==> src/rtl/com_uart8.sv <==
// com_uart8: byte-wide UART on the CPU com bus.
// A DATA register (TX push / RX pop) and a STATUS register sit at BASE_ADDR and
// BASE_ADDR+1. TX and RX are buffered in FIFOs and framed as 8N1 on uart_tx/uart_rx.
module com_uart8 #(
    parameter int unsigned DIVISOR    = 434,
    parameter int unsigned FIFO_DEPTH = 16,
    parameter logic [7:0]  BASE_ADDR  = 8'h10
) (
    input  logic       clk,
    input  logic       rst,
    input  logic [7:0] com_addr,
    input  logic [7:0] com_wr,
    output logic [7:0] com_rd,
    output logic       uart_tx,
    input  logic       uart_rx,
    output logic       irq
);

    localparam int unsigned AW      = $clog2(FIFO_DEPTH);
    localparam logic [15:0] DIV     = 16'(DIVISOR);
    localparam logic [15:0] DIV_M1  = 16'(DIVISOR - 1);
    localparam logic [15:0] HALF    = 16'(DIVISOR / 2);
    localparam logic [AW:0] PTR_ONE = (AW + 1)'(1);

    localparam logic [1:0] ST_IDLE  = 2'd0;
    localparam logic [1:0] ST_START = 2'd1;
    localparam logic [1:0] ST_DATA  = 2'd2;
    localparam logic [1:0] ST_STOP  = 2'd3;

    // Bus decode
    logic sel_data;
    logic sel_stat;
    assign sel_data = (com_addr == BASE_ADDR);
    assign sel_stat = (com_addr == (BASE_ADDR + 8'd1));

    // ------------------------------------------------------------------
    // TX FIFO and serialiser
    // ------------------------------------------------------------------
    logic [7:0]  tx_mem [FIFO_DEPTH];
    logic [AW:0] tx_wp;
    logic [AW:0] tx_rp;
    logic        tx_fifo_empty;
    logic        tx_full;
    logic        tx_push;
    logic        tx_load;
    logic [1:0]  tx_state;
    logic [15:0] tx_cnt;
    logic [2:0]  tx_bit;
    logic [7:0]  tx_sh;
    logic        tx_idle_empty;

    assign tx_fifo_empty = (tx_wp == tx_rp);
    assign tx_full       = (tx_wp[AW] != tx_rp[AW]) && (tx_wp[AW-1:0] == tx_rp[AW-1:0]);
    assign tx_push       = sel_data && !tx_full;
    // A new frame is loaded from idle, or straight out of the last stop-bit clock
    // so consecutive frames have no gap between them.
    assign tx_load       = !tx_fifo_empty &&
                           ((tx_state == ST_IDLE) || (tx_state == ST_STOP && tx_cnt == 16'd0));
    assign tx_idle_empty = tx_fifo_empty && (tx_state == ST_IDLE);

    // TX FIFO storage write
    always_ff @(posedge clk) begin
        if (tx_push) tx_mem[tx_wp[AW-1:0]] <= com_wr;
    end

    // TX FIFO pointers
    always_ff @(posedge clk) begin
        if (rst) begin
            tx_wp <= '0;
            tx_rp <= '0;
        end else begin
            if (tx_push) tx_wp <= tx_wp + PTR_ONE;
            if (tx_load) tx_rp <= tx_rp + PTR_ONE;
        end
    end

    // TX frame sequencer: start, 8 data bits, stop, DIVISOR clocks each
    always_ff @(posedge clk) begin
        if (rst) begin
            tx_state <= ST_IDLE;
            tx_cnt   <= '0;
            tx_bit   <= '0;
        end else begin
            case (tx_state)
                ST_IDLE: begin
                    if (tx_load) begin
                        tx_state <= ST_START;
                        tx_cnt   <= DIV_M1;
                    end
                end
                ST_START: begin
                    if (tx_cnt == 16'd0) begin
                        tx_state <= ST_DATA;
                        tx_cnt   <= DIV_M1;
                        tx_bit   <= 3'd0;
                    end else begin
                        tx_cnt <= tx_cnt - 16'd1;
                    end
                end
                ST_DATA: begin
                    if (tx_cnt == 16'd0) begin
                        tx_cnt <= DIV_M1;
                        tx_bit <= tx_bit + 3'd1;
                        if (tx_bit == 3'd7) tx_state <= ST_STOP;
                    end else begin
                        tx_cnt <= tx_cnt - 16'd1;
                    end
                end
                default: begin
                    if (tx_cnt == 16'd0) begin
                        if (tx_load) begin
                            tx_state <= ST_START;
                            tx_cnt   <= DIV_M1;
                        end else begin
                            tx_state <= ST_IDLE;
                        end
                    end else begin
                        tx_cnt <= tx_cnt - 16'd1;
                    end
                end
            endcase
        end
    end

    // TX shift register: loaded with the FIFO head, shifted LSB-first per data bit
    always_ff @(posedge clk) begin
        if (tx_load) begin
            tx_sh <= tx_mem[tx_rp[AW-1:0]];
        end else if (tx_state == ST_DATA && tx_cnt == 16'd0) begin
            tx_sh <= {1'b0, tx_sh[7:1]};
        end
    end

    // Serial line level follows the frame phase; idle and stop are high
    always_comb begin
        case (tx_state)
            ST_START: uart_tx = 1'b0;
            ST_DATA:  uart_tx = tx_sh[0];
            default:  uart_tx = 1'b1;
        endcase
    end

    // ------------------------------------------------------------------
    // RX synchroniser, deserialiser and FIFO
    // ------------------------------------------------------------------
    logic        rx_s1;
    logic        rx_s2;
    logic        rx_prev;
    logic [1:0]  rx_state;
    logic [15:0] rx_cnt;
    logic [2:0]  rx_bit;
    logic [7:0]  rx_sh;
    logic        rx_expire;
    logic        rx_push_req;
    logic        ferr_set;
    logic        ovr_set;
    logic [7:0]  rx_mem [FIFO_DEPTH];
    logic [AW:0] rx_wp;
    logic [AW:0] rx_rp;
    logic [AW:0] rx_wp_nx;
    logic [AW:0] rx_rp_nx;
    logic        rx_empty;
    logic        rx_full;
    logic        rx_pop;
    logic        rx_push;
    logic        ovr;
    logic        ferr;

    assign rx_expire   = (rx_cnt == 16'd1);
    assign rx_push_req = (rx_state == ST_STOP) && rx_expire && rx_s2;
    assign ferr_set    = (rx_state == ST_STOP) && rx_expire && !rx_s2;
    assign rx_empty    = (rx_wp == rx_rp);
    assign rx_full     = (rx_wp[AW] != rx_rp[AW]) && (rx_wp[AW-1:0] == rx_rp[AW-1:0]);
    assign rx_pop      = sel_data && !rx_empty;
    // A pop in the same cycle frees the slot the incoming byte needs.
    assign rx_push     = rx_push_req && (!rx_full || rx_pop);
    assign ovr_set     = rx_push_req && rx_full && !rx_pop;

    // Two-flop synchroniser plus one history flop for falling-edge detection
    always_ff @(posedge clk) begin
        if (rst) begin
            rx_s1   <= 1'b1;
            rx_s2   <= 1'b1;
            rx_prev <= 1'b1;
        end else begin
            rx_s1   <= uart_rx;
            rx_s2   <= rx_s1;
            rx_prev <= rx_s2;
        end
    end

    // RX frame sequencer: half-bit to the start-bit centre, then one bit per DIVISOR
    always_ff @(posedge clk) begin
        if (rst) begin
            rx_state <= ST_IDLE;
            rx_cnt   <= '0;
            rx_bit   <= '0;
        end else begin
            case (rx_state)
                ST_IDLE: begin
                    if (rx_prev && !rx_s2) begin
                        rx_state <= ST_START;
                        rx_cnt   <= HALF;
                    end
                end
                ST_START: begin
                    if (rx_expire) begin
                        rx_state <= rx_s2 ? ST_IDLE : ST_DATA;
                        rx_cnt   <= DIV;
                        rx_bit   <= 3'd0;
                    end else begin
                        rx_cnt <= rx_cnt - 16'd1;
                    end
                end
                ST_DATA: begin
                    if (rx_expire) begin
                        rx_cnt <= DIV;
                        rx_bit <= rx_bit + 3'd1;
                        if (rx_bit == 3'd7) rx_state <= ST_STOP;
                    end else begin
                        rx_cnt <= rx_cnt - 16'd1;
                    end
                end
                default: begin
                    if (rx_expire) begin
                        rx_state <= ST_IDLE;
                    end else begin
                        rx_cnt <= rx_cnt - 16'd1;
                    end
                end
            endcase
        end
    end

    // RX shift register: each data sample enters at the MSB, so LSB-first lands in place
    always_ff @(posedge clk) begin
        if (rx_state == ST_DATA && rx_expire) rx_sh <= {rx_s2, rx_sh[7:1]};
    end

    // RX FIFO storage write
    always_ff @(posedge clk) begin
        if (rx_push) rx_mem[rx_wp[AW-1:0]] <= rx_sh;
    end

    // Next RX pointers, shared by the pointer registers and the irq register
    always_comb begin
        rx_wp_nx = rx_wp;
        rx_rp_nx = rx_rp;
        if (rx_push) rx_wp_nx = rx_wp + PTR_ONE;
        if (rx_pop)  rx_rp_nx = rx_rp + PTR_ONE;
    end

    // RX FIFO pointers and registered interrupt
    always_ff @(posedge clk) begin
        if (rst) begin
            rx_wp <= '0;
            rx_rp <= '0;
            irq   <= 1'b0;
        end else begin
            rx_wp <= rx_wp_nx;
            rx_rp <= rx_rp_nx;
            irq   <= (rx_wp_nx != rx_rp_nx);
        end
    end

    // Sticky error flags: a STATUS read clears them unless a new event lands the same cycle
    always_ff @(posedge clk) begin
        if (rst) begin
            ovr  <= 1'b0;
            ferr <= 1'b0;
        end else begin
            if (ovr_set)       ovr <= 1'b1;
            else if (sel_stat) ovr <= 1'b0;
            if (ferr_set)      ferr <= 1'b1;
            else if (sel_stat) ferr <= 1'b0;
        end
    end

    // Combinational read mux for the register window
    always_comb begin
        com_rd = 8'h00;
        if (sel_data) begin
            com_rd = rx_empty ? 8'h00 : rx_mem[rx_rp[AW-1:0]];
        end else if (sel_stat) begin
            com_rd = {2'b00, ferr, ovr, tx_idle_empty, tx_full, rx_full, !rx_empty};
        end
    end

endmodule

==> config.mk <==
export PLATFORM = asap7
export DESIGN_NAME = com_uart8
export DESIGN_NICKNAME = d
export VERILOG_FILES = /design/src/rtl/com_uart8.sv
export SDC_FILE = /design/constraint.sdc
export NUM_CORES = 1
export LEC_CHECK = 0
export ABC_AREA = 1
export BUFFER_PORTS_ARGS = -buffer_cell BUFx2_ASAP7_75t_R
export CAP_MARGIN = 0
export CORE_UTILIZATION = 65
export CORNER = TC
export CTS_BUF_LIST = BUFx8_ASAP7_75t_R
export DETAILED_ROUTE_END_ITERATION = 16
export PLACE_DENSITY = 0.91
export SETUP_SLACK_MARGIN = 40.0
export SLEW_MARGIN = 20
export SYNTH_ARGS = -nofsm -noshare
export SYNTH_HDL_FRONTEND = slang
export SYNTH_SLANG_ARGS = --single-unit
==> constraint.sdc <==
# times in ps, capacitances in fF
create_clock -name clk -period 470 [get_ports clk]
set_input_delay 94 -clock clk [delete_from_list [all_inputs] [get_ports clk]]
set_output_delay 94 -clock clk [all_outputs]
set_load 0.5 [all_outputs]
==> results.txt, run 1 <==
WL M3: 2645 um
worst skew pair latency: 86 ps
DR DRC count: 0
Crit path largest cell delay: 73 ps
initial drt markers: 473
die area: 481.0 um^2
DRT antenna net count: 0
CP Max Fanout: 6
CTS buffer count: 42
R2R cell count: 10
ys flop type: DFFHQNx1
top post-synthesis cells by count: 362 x AO21x1, 344 x DFFHQNx1, 292 x INVx1
number of clock sinks: 344
Synth warnings: 1
Die Span X: 21.93 um
gp weighted congestion: 0.5913
Setup Viol. Count Final: 2
LEAKAGE: 0.2739 uW
CTS max path bufs: 3
Period minus WS final: 471.3 ps
I/O pins: 29
fin crit share: 100.3%
violated checks: negative setup slack
I/O Buffers: 28
status: complete, but fails checks
Syn Std Cell Area: 258.2 um^2
Tot GR Track Use: 12.92%
required time of the critical path: 376 ps
core box area: 391.7 um^2
top cell type by total area after synthesis: DFFHQNx1
Die Height: 21.93 um
Slew Limit Fails: 0
DRT Pass-1 Iters: 4
Setup CP Type: reg2out
area share of the largest cell type after synthesis: 38.85%
count of cell types in the netlist: 40
CP Capture Type: primary output
fin nets: 2116
largest cells by area after synthesis: DFFHQNx1 39%, AO21x1 12%, OAI21x1 8.4%
reg2reg end: rx_mem[8][7]$_DFFE_PP_
Crit path arrival time: 377 ps
Worst-path clk slew: 16 ps
largest net degree at the start of global routing: 74
vias in the first global route: 16800
routed len/inst: 2.286 um
detailed-route via count: 18320
Post-Syn Area per Cell: 0.1224 um^2
Rows: 73
relative max-transition margin: 28.33%
reg-to-reg setup timing slack: 44 ps
FFs w/ async S/R, synth: 0%
Worst Hold Class: in2reg
Hold Vio Cnt, Final: 0
CP startpoint kind: register
Worst Max-Slew Pin Slew: 229.3 ps
worst setup margin: -1.342 ps
top-count cell post-synth: AO21x1
Power Dens Cells: 8629 nW/um^2
worst hold path endpoint: rx_s1$_SDFF_PP1_
Area Growth Syn to Fin: 4.596%
Fmax achieved: 2122 MHz
ant diodes: 0
crit-path cells: BUFx6f > NOR2x2 > BUFx6f > BUFx3 > NAND2x1 > OA211x2 > OA21x2 > OA21x2 > OAI22x1 > BUFx3
Initial Utilization: 65.92%
hold_sp: uart_rx
Tot Pwr: 2331 uW
final WL: 5194 um
Clock Skew: 5.979 ps
Slowest-stage cell, CP: DFFHQNx2
Syn Inst Count: 2110
RSZ-0062 raised after global routing: true
pre-CTS WS: 16.29 ps
routed vias/inst: 8.063
total gr overflow: 0
first-pass GRT wire length: 8222 um
M2 WL: 1707 um
hold path cells: 2
register area share after synthesis: 38.85%
share of layout cells above drive strength 1: 16.56%
dpl hpwl: 3384 um
maximum VDD drop: 3.860 mV
root buf cell: BUFx8
max cap viols: 0
Yosys reg bits: 344
Worst R2R Start: rx_rp[1]$_SDFF_PP0_
M4 WL: 696 um
htree depth: 2
CTS tree: built
post-synth net total: 2129
==> per-layer routing <==
layer | vias up | share of wire (%) | GRT usage, %
M1 | 7041 | - | -
M2 | 9750 | 33 | 29.07
M3 | 1373 | 51 | 27.57
M4 | 148 | 13 | 3.134
M5 | 5 | 2.7 | 2.745
M6 | 2 | 0.019 | 0
M7 | - | 0.077 | 0.09360
==> sequential cells by signal, indices dropped and copies added (netlist names), 2 cells and up, named ones only <==
name,count
tx_wp,5
tx_cnt,16
rx_rp,5
tx_sh,8
rx_wp,5
tx_rp,5
tx_bit,3
rx_mem,128
rx_state,2
rx_bit,3
rx_cnt,16
rx_sh,8
tx_mem,128
tx_state,2
==> worst max-delay path: cells and delay by family (launching register included) <==
kind | cells | cell delay (ps)
DFF | 1 | 73
buffers and inverters | 4 | 98
and+or+nand+nor | 2 | 23
AOI/OAI and AO/OA | 4 | 94
==> repair_timing <==
| item | 4_1_cts | 5_1_grt |
|---|---|---|
| gates resized for setup | 30 | 9 |
| hold buffers | 0 | 0 |
| pin swaps | 3 | 5 |
| setup buffers | 19 | 0 |
| gates cloned | 3 | 0 |
| setup endpoints to repair | 12 | 18 |
| hold endpoints to repair | 0 | 0 |
==> logic make-up (layout without fill, tap and decap cells) <==
group	after synthesis	count (layout)	synth area share [%]
AO/OA/AOI/OAI	734	734	29.18
XOR/XNOR	31	31	1.931
buffers and inverters	456	472	9.864
flip-flops	344	344	38.85
AND/OR/NAND/NOR	545	545	20.18
==> stage by stage <==
stage,cell area (um^2),utilization [%],setup TNS (ps),hold WS (ps),cells
6_report,270.1,68.95,-2.087,31.30,2272
5_1_grt,270.1,68.95,-59.31,26.59,2272
4_1_cts,269.8,68.88,0,28.87,2272
3_5_place_dp,256.9,65.59,0,48.70,2177
2_1_floorplan,258.2,-,0,45.68,2110
3_3_place_gp,256.9,65.59,0,47.13,2177
==> worst max-delay path by stage <==
stage                        start                     end  slack [ps]  cells after the start
6_report       rx_rp[1]$_SDFF_PP0_               com_rd[3]          -1                     10
4_1_cts        rx_rp[1]$_SDFF_PP0_               com_rd[3]           3                     10
5_1_grt        rx_rp[1]$_SDFF_PP0_               com_rd[0]         -11                     10
3_5_place_dp           com_addr[6]  rx_mem[2][3]$_DFFE_PP_          16                     11
3_3_place_gp           com_addr[6]  rx_mem[2][3]$_DFFE_PP_          24                     11
2_1_floorplan  rx_rp[0]$_SDFF_PP0_               com_rd[7]          91                      7
==> cell type report <==
| class | instances | area [um^2] |
|---|---|---|
| clock buffer | 52 | 9.098 |
| clock inverter | 21 | 1.064 |
| fill | 1746 | 121.6 |
| inverter | 297 | 13.19 |
| multi-input combinational | 1310 | 132.7 |
| sequential | 344 | 100.3 |
| tap | 146 | 4.257 |
| timing repair buffer | 102 | 9.462 |
==> layout by cell type (no fill, tap or decap), types with 3 or more instances in the layout <==
| cell | netlist | routed |
|---|---|---|
| INVx3 | 0 | 3 |
| DFFHQNx1 | 344 | 342 |
| NAND2x2 | 7 | 9 |
| XNOR2x2 | 14 | 14 |
| NOR2x1 | 111 | 109 |
| BUFx6f | 4 | 8 |
| XOR2x2 | 16 | 16 |
| BUFx2 | 131 | 22 |
| OR4x1 | 3 | 3 |
| NOR3x1 | 4 | 4 |
| INVx1 | 292 | 301 |
| AO221x1 | 14 | 14 |
| INVx2 | 5 | 12 |
| OR2x2 | 5 | 5 |
| OR3x1 | 50 | 50 |
| AO21x1 | 362 | 362 |
| AND4x1 | 5 | 5 |
| AO32x1 | 7 | 7 |
| OAI22x1 | 10 | 10 |
| AOI21x1 | 39 | 39 |
| OA21x2 | 76 | 76 |
| OAI21x1 | 186 | 186 |
| NAND3x1 | 12 | 12 |
| BUFx3 | 23 | 66 |
| NAND2x1 | 205 | 203 |
| BUFx8 | 0 | 52 |
| AND2x2 | 23 | 23 |
| AND5x1 | 73 | 73 |
| AOI22x1 | 5 | 5 |
| OA211x2 | 21 | 21 |
| AOI211x1 | 7 | 7 |
| AND3x1 | 38 | 38 |
| NOR2x2 | 5 | 7 |
==> report_power, final <==
part           switching (uW)  internal (uW)
Sequential               76.1            973
Clock                     312            382
Combinational             345            242
Total                     733           1600
Power figures use the tool's default switching activity.
==> run 2: changes to the inputs <==
- CORE_UTILIZATION: 65 -> 63
- CTS_BUF_LIST: BUFx8_ASAP7_75t_R -> unset
- GPL_ROUTABILITY_DRIVEN: unset -> 0
- PLACE_DENSITY: 0.91 -> 0.89
==> run 2 against run 1 <==
Effect of this change: the run still ends with negative setup slack unresolved; sequential power hardly changed; first-iteration DRC count is 27% lower; power increased by 1.4%; sequential share of layout area fell by 0.20 points; core utilization is 1.7 points lower; die area grew 2.9%; combinational power is essentially flat.
==> results.txt, run 2 (same netlist as run 1, synthesis figures left out) <==
dpl hpwl: 3398 um
fin nets: 2119
Hold Vio Cnt, Final: 0
DRT Pass-1 Iters: 4
violated checks: negative setup slack
Worst Max-Slew Pin Slew: 229.5 ps
Crit path arrival time: 404 ps
CP startpoint kind: register
initial drt markers: 346
LEAKAGE: 0.2768 uW
final WL: 5289 um
Tot GR Track Use: 12.54%
CTS max path bufs: 3
DP Area: 257.0 um^2
core box area: 403.5 um^2
maximum VDD drop: 4.584 mV
share of layout cells above drive strength 1: 17.50%
detailed-route via count: 18570
CTS buffer count: 41
reg2reg end: rx_mem[1][0]$_DFFE_PP_
status: complete, but fails checks
total gr overflow: 0
Die Span X: 22.24 um
Power Dens Cells: 8706 nW/um^2
relative max-transition margin: 28.27%
Worst-path clk slew: 17 ps
DR DRC count: 0
Clock Skew: 10.93 ps
Hold Buf Count CTS: 0
Die Height: 22.24 um
Slew Limit Fails: 0
Rows: 74
register cell area after layout: 100.3 um^2
DRT antenna net count: 0
Worst Hold Class: in2reg
vias in the first global route: 16830
Setup CP Type: reg2out
worst skew pair latency: 107 ps
routed len/inst: 2.321 um
Setup Viol. Count Final: 8
htree depth: 2
Worst setup startpoint: rx_rp[1]$_SDFF_PP0_
CP Max Fanout: 5
Multi-input gate area: 132.7 um^2
CTS tree: built
max cap viols: 0
number of clock sinks: 344
Area Growth Syn to Fin: 5.172%
Period minus WS final: 498.5 ps
Worst R2R Start: rx_rp[1]$_SDFF_PP0_
required time of the critical path: 376 ps
CP Capture Type: primary output
hold path cells: 2
Fillers: 1878
R2R cell count: 11
root buf cell: BUFx4
hold_sp: uart_rx
finished layout cell area: 271.6 um^2
Fmax achieved: 2006 MHz
worst setup margin: -28.45 ps
worst hold path endpoint: rx_s1$_SDFF_PP1_
Initial Utilization: 63.99%
reg-to-reg setup timing slack: 51 ps
commonest non-fill, non-tap cells in the layout: 362 x AO21x1, 342 x DFFHQNx1, 287 x INVx1
most common cell after layout, fill and taps aside: AO21x1
final design utilization: 67.30%
I/O pins: 29
largest net degree at the start of global routing: 74
fin crit share: 106.1%
ant diodes: 0
die area: 494.8 um^2
first-pass GRT wire length: 8316 um
RSZ-0062 raised after global routing: true
routed vias/inst: 8.148
I/O Buffers: 28
run 2: worst max path at each step:
stage,cells after the start,end
final,10,com_rd[0]
after global routing,10,com_rd[0]
after CTS,8,com_rd[6]
after detailed placement,11,rx_mem[2][3]$_DFFE_PP_
after global placement,9,com_rd[1]
after floorplan,7,com_rd[7]
run 2: layout make-up:
cell class                      instances  share of cell area, %
Multi-Input combinational cell       1310                  48.86
Clock buffer                           72                  3.844
Tap cell                              148                  1.589
Inverter                              297                  4.853
Sequential cell                       344                  36.95
Timing Repair Buffer                  106                  3.731
Clock inverter                          2                 0.1718
run 2: power by group:
group	switching, uW	internal [uW]	leakage, uW
Clock	317	410	0.0140
Sequential	75.4	972	0.0751
Combinational	347	242	0.188
run 2: worst max-delay path, stage by stage (launching register included):
cell	delay (ps)
DFFHQNx1	64
BUFx3	33
NOR2x2	18
BUFx6f	24
INVx2	13
OA21x2	25
OA21x2	17
AO221x1	32
AO21x1	26
AOI22x1	19
BUFx3	24
run 2: routing by layer:
layer / routed length, um / vias to the layer above / GRT usage, %
M7: 0 / - / 0
M6: 5 / 0 / 0
M5: 115 / 3 / 2.203
M4: 712 / 142 / 3.246
M3: 2705 / 1386 / 26.86
M2: 1750 / 9991 / 28.32
M1: - / 7048 / -
run 2: what timing repair did:
item | in CTS | in global routing
cloned | 3 | 0
setup endpoints to repair | 8 | 18
pin swaps | 11 | 8
gates resized for setup | 48 | 4
setup buffers | 20 | 2
run 2: per-stage QoR:
stage | instances | hold WS (ps) | setup WS (ps) | setup TNS [ps] | total power [uW]
5_1_grt | 2279 | 6.866 | -31.51 | -177.0 | 2419
4_1_cts | 2277 | 10.08 | -18.81 | -62.35 | 2360
2_1_floorplan | 2110 | 45.68 | 90.99 | 0 | 1599
3_3_place_gp | 2180 | 46.50 | 43.16 | 0 | 1648
3_5_place_dp | 2180 | 46.43 | 41.81 | 0 | 1660
6_report | 2279 | 14.06 | -28.45 | -107.5 | 2364
==> run 3: changes to the inputs <==
- CORE_UTILIZATION: 63 -> 45
- PLACE_DENSITY: 0.89 -> 0.7
==> run 3 against run 2 <==
Effect of this change: the run still ends with negative setup slack unresolved; power is 2.8% lower; register-to-register slack worse by 4 ps; via count is 2.2% lower; sequential power hardly changed; final cell count is 0.35% higher; die area is 36% higher; clock skew is 0.33 ps higher; critical path depth is 1 lower; final area is 0.21% higher; critical path type unchanged; critical endpoint is now com_rd[1].
==> results.txt, run 3 (same netlist as run 1, synthesis figures left out) <==
Setup Viol. Count Final: 7
worst setup margin: -4.545 ps
initial drt markers: 457
Area Growth Syn to Fin: 5.398%
DP Area: 258.7 um^2
Slew Limit Fails: 0
root buf cell: BUFx8
Power Dens Cells: 8441 nW/um^2
Worst R2R Start: rx_rp[0]$_SDFF_PP0_
finished layout cell area: 272.2 um^2
Tot Pwr: 2297 uW
fin crit share: 101.0%
I/O pins: 29
Fmax achieved: 2107 MHz
most common cell after layout, fill and taps aside: AO21x1
number of clock sinks: 344
status: complete, but fails checks
CP Capture Type: primary output
routed len/inst: 2.476 um
worst skew pair latency: 93 ps
DR DRC count: 0
Period minus WS final: 474.5 ps
htree depth: 1
Hold Buf Count CTS: 0
routed vias/inst: 7.943
commonest non-fill, non-tap cells in the layout: 362 x AO21x1, 341 x DFFHQNx1, 287 x INVx1
dpl hpwl: 3714 um
CTS max path bufs: 3
hold_sp: uart_rx
Clock Skew: 11.26 ps
share of layout cells above drive strength 1: 16.72%
fin nets: 2116
CTS tree: built
required time of the critical path: 376 ps
violated checks: negative setup slack
detailed-route via count: 18170
Worst-path clk slew: 16 ps
maximum VDD drop: 4.150 mV
Hold Vio Cnt, Final: 0
first-pass GRT wire length: 8625 um
Initial Utilization: 45.43%
ant diodes: 0
relative max-transition margin: 26.39%
Crit path arrival time: 381 ps
Worst Max-Slew Pin Slew: 235.5 ps
Rows: 88
CP startpoint kind: register
RSZ-0062 raised after global routing: true
DRT Pass-1 Iters: 4
M4 WL: 605 um
final WL: 5662 um
die area: 673.6 um^2
Die Span X: 25.95 um
max cap viols: 0
Setup CP Type: reg2out
Tot GR Track Use: 9.865%
core box area: 568.4 um^2
WL M3: 2744 um
Worst Hold Class: in2reg
I/O Buffers: 28
M2 WL: 2238 um
largest net degree at the start of global routing: 74
Die Height: 25.95 um
total gr overflow: 0
CTS buffer count: 20
Worst setup startpoint: rx_rp[0]$_SDFF_PP0_
final design utilization: 47.88%
pre-CTS WS: 33.50 ps
vias in the first global route: 16100
CP Max Fanout: 6
Fillers: 2788
DRT antenna net count: 0
LEAKAGE: 0.2810 uW
## run 3: cell types whose count changed in the layout (fill, tap and decap cells not counted), sizes merged
cell,delta
BUF,-24
INV,+4
## run 3: layout make-up
| type | instances | area (um^2) | area share (%) |
|---|---|---|---|
| clock buffers | 30 | 7.713 | 2.834 |
| inverters | 297 | 13.21 | 4.854 |
| multi-input cells | 1310 | 132.7 | 48.75 |
| clock inverters | 6 | 0.8019 | 0.2947 |
| well taps | 176 | 5.132 | 1.886 |
| repair buffers | 124 | 12.26 | 4.506 |
| flip-flops and latches | 344 | 100.4 | 36.87 |
## run 3: worst max-delay path, stage by stage (launching register included)
cell and delay (ps):
DFFHQNx2 78, BUFx6f 29, BUFx6f 19, XOR2x2 33, NOR2x1 11, NAND2x1 13
OAI21x1 26, AO21x1 34, OAI22x1 19, BUFx3 24
## run 3: path summary, 6_finish.rpt
kind	to	slack (ps)	depth (start not counted)
max	com_rd[1]	-5	9
min	rx_s1$_SDFF_PP1_	26	2
max reg2reg	rx_mem[4][0]$_DFFE_PP_	48	12
min reg2reg	rx_s2$_SDFF_PP1_	47	1
## run 3: routing by layer
metal	part of all wire (%)	GRT usage (%)	vias to the layer above
M1	-	-	7026
M2	40	24.58	10000
M3	48	19.99	1056
M4	11	2.024	79
M5	1.3	1.224	0
M6	0	0	0
M7	0	0	-
## run 3: repair_timing
| action | CTS | global route |
|---|---|---|
| cloned | 1 | 1 |
| pin swaps | 15 | 12 |
| setup buffers | 24 | 10 |
| resized for setup | 42 | 11 |
| setup endpoints to repair | 8 | 19 |
## run 3: report_power, final
part / switching, uW / internal (uW)
Combinational: 344 / 243
Sequential: 76.0 / 970
Clock: 317 / 348
Total: 736 / 1560
## run 3: through the flow
| stage | std cells | TNS (ps) | hold slack (ps) |
|---|---|---|---|
| 2_1_floorplan | 2110 | 0 | 45.68 |
| 3_3_place_gp | 2215 | 0 | 47.41 |
| 3_5_place_dp | 2215 | 0 | 47.39 |
| 4_1_cts | 2276 | -34.87 | 21.64 |
| 5_1_grt | 2287 | -102.6 | 21.78 |
| 6_report | 2287 | -10.94 | 26.04 |
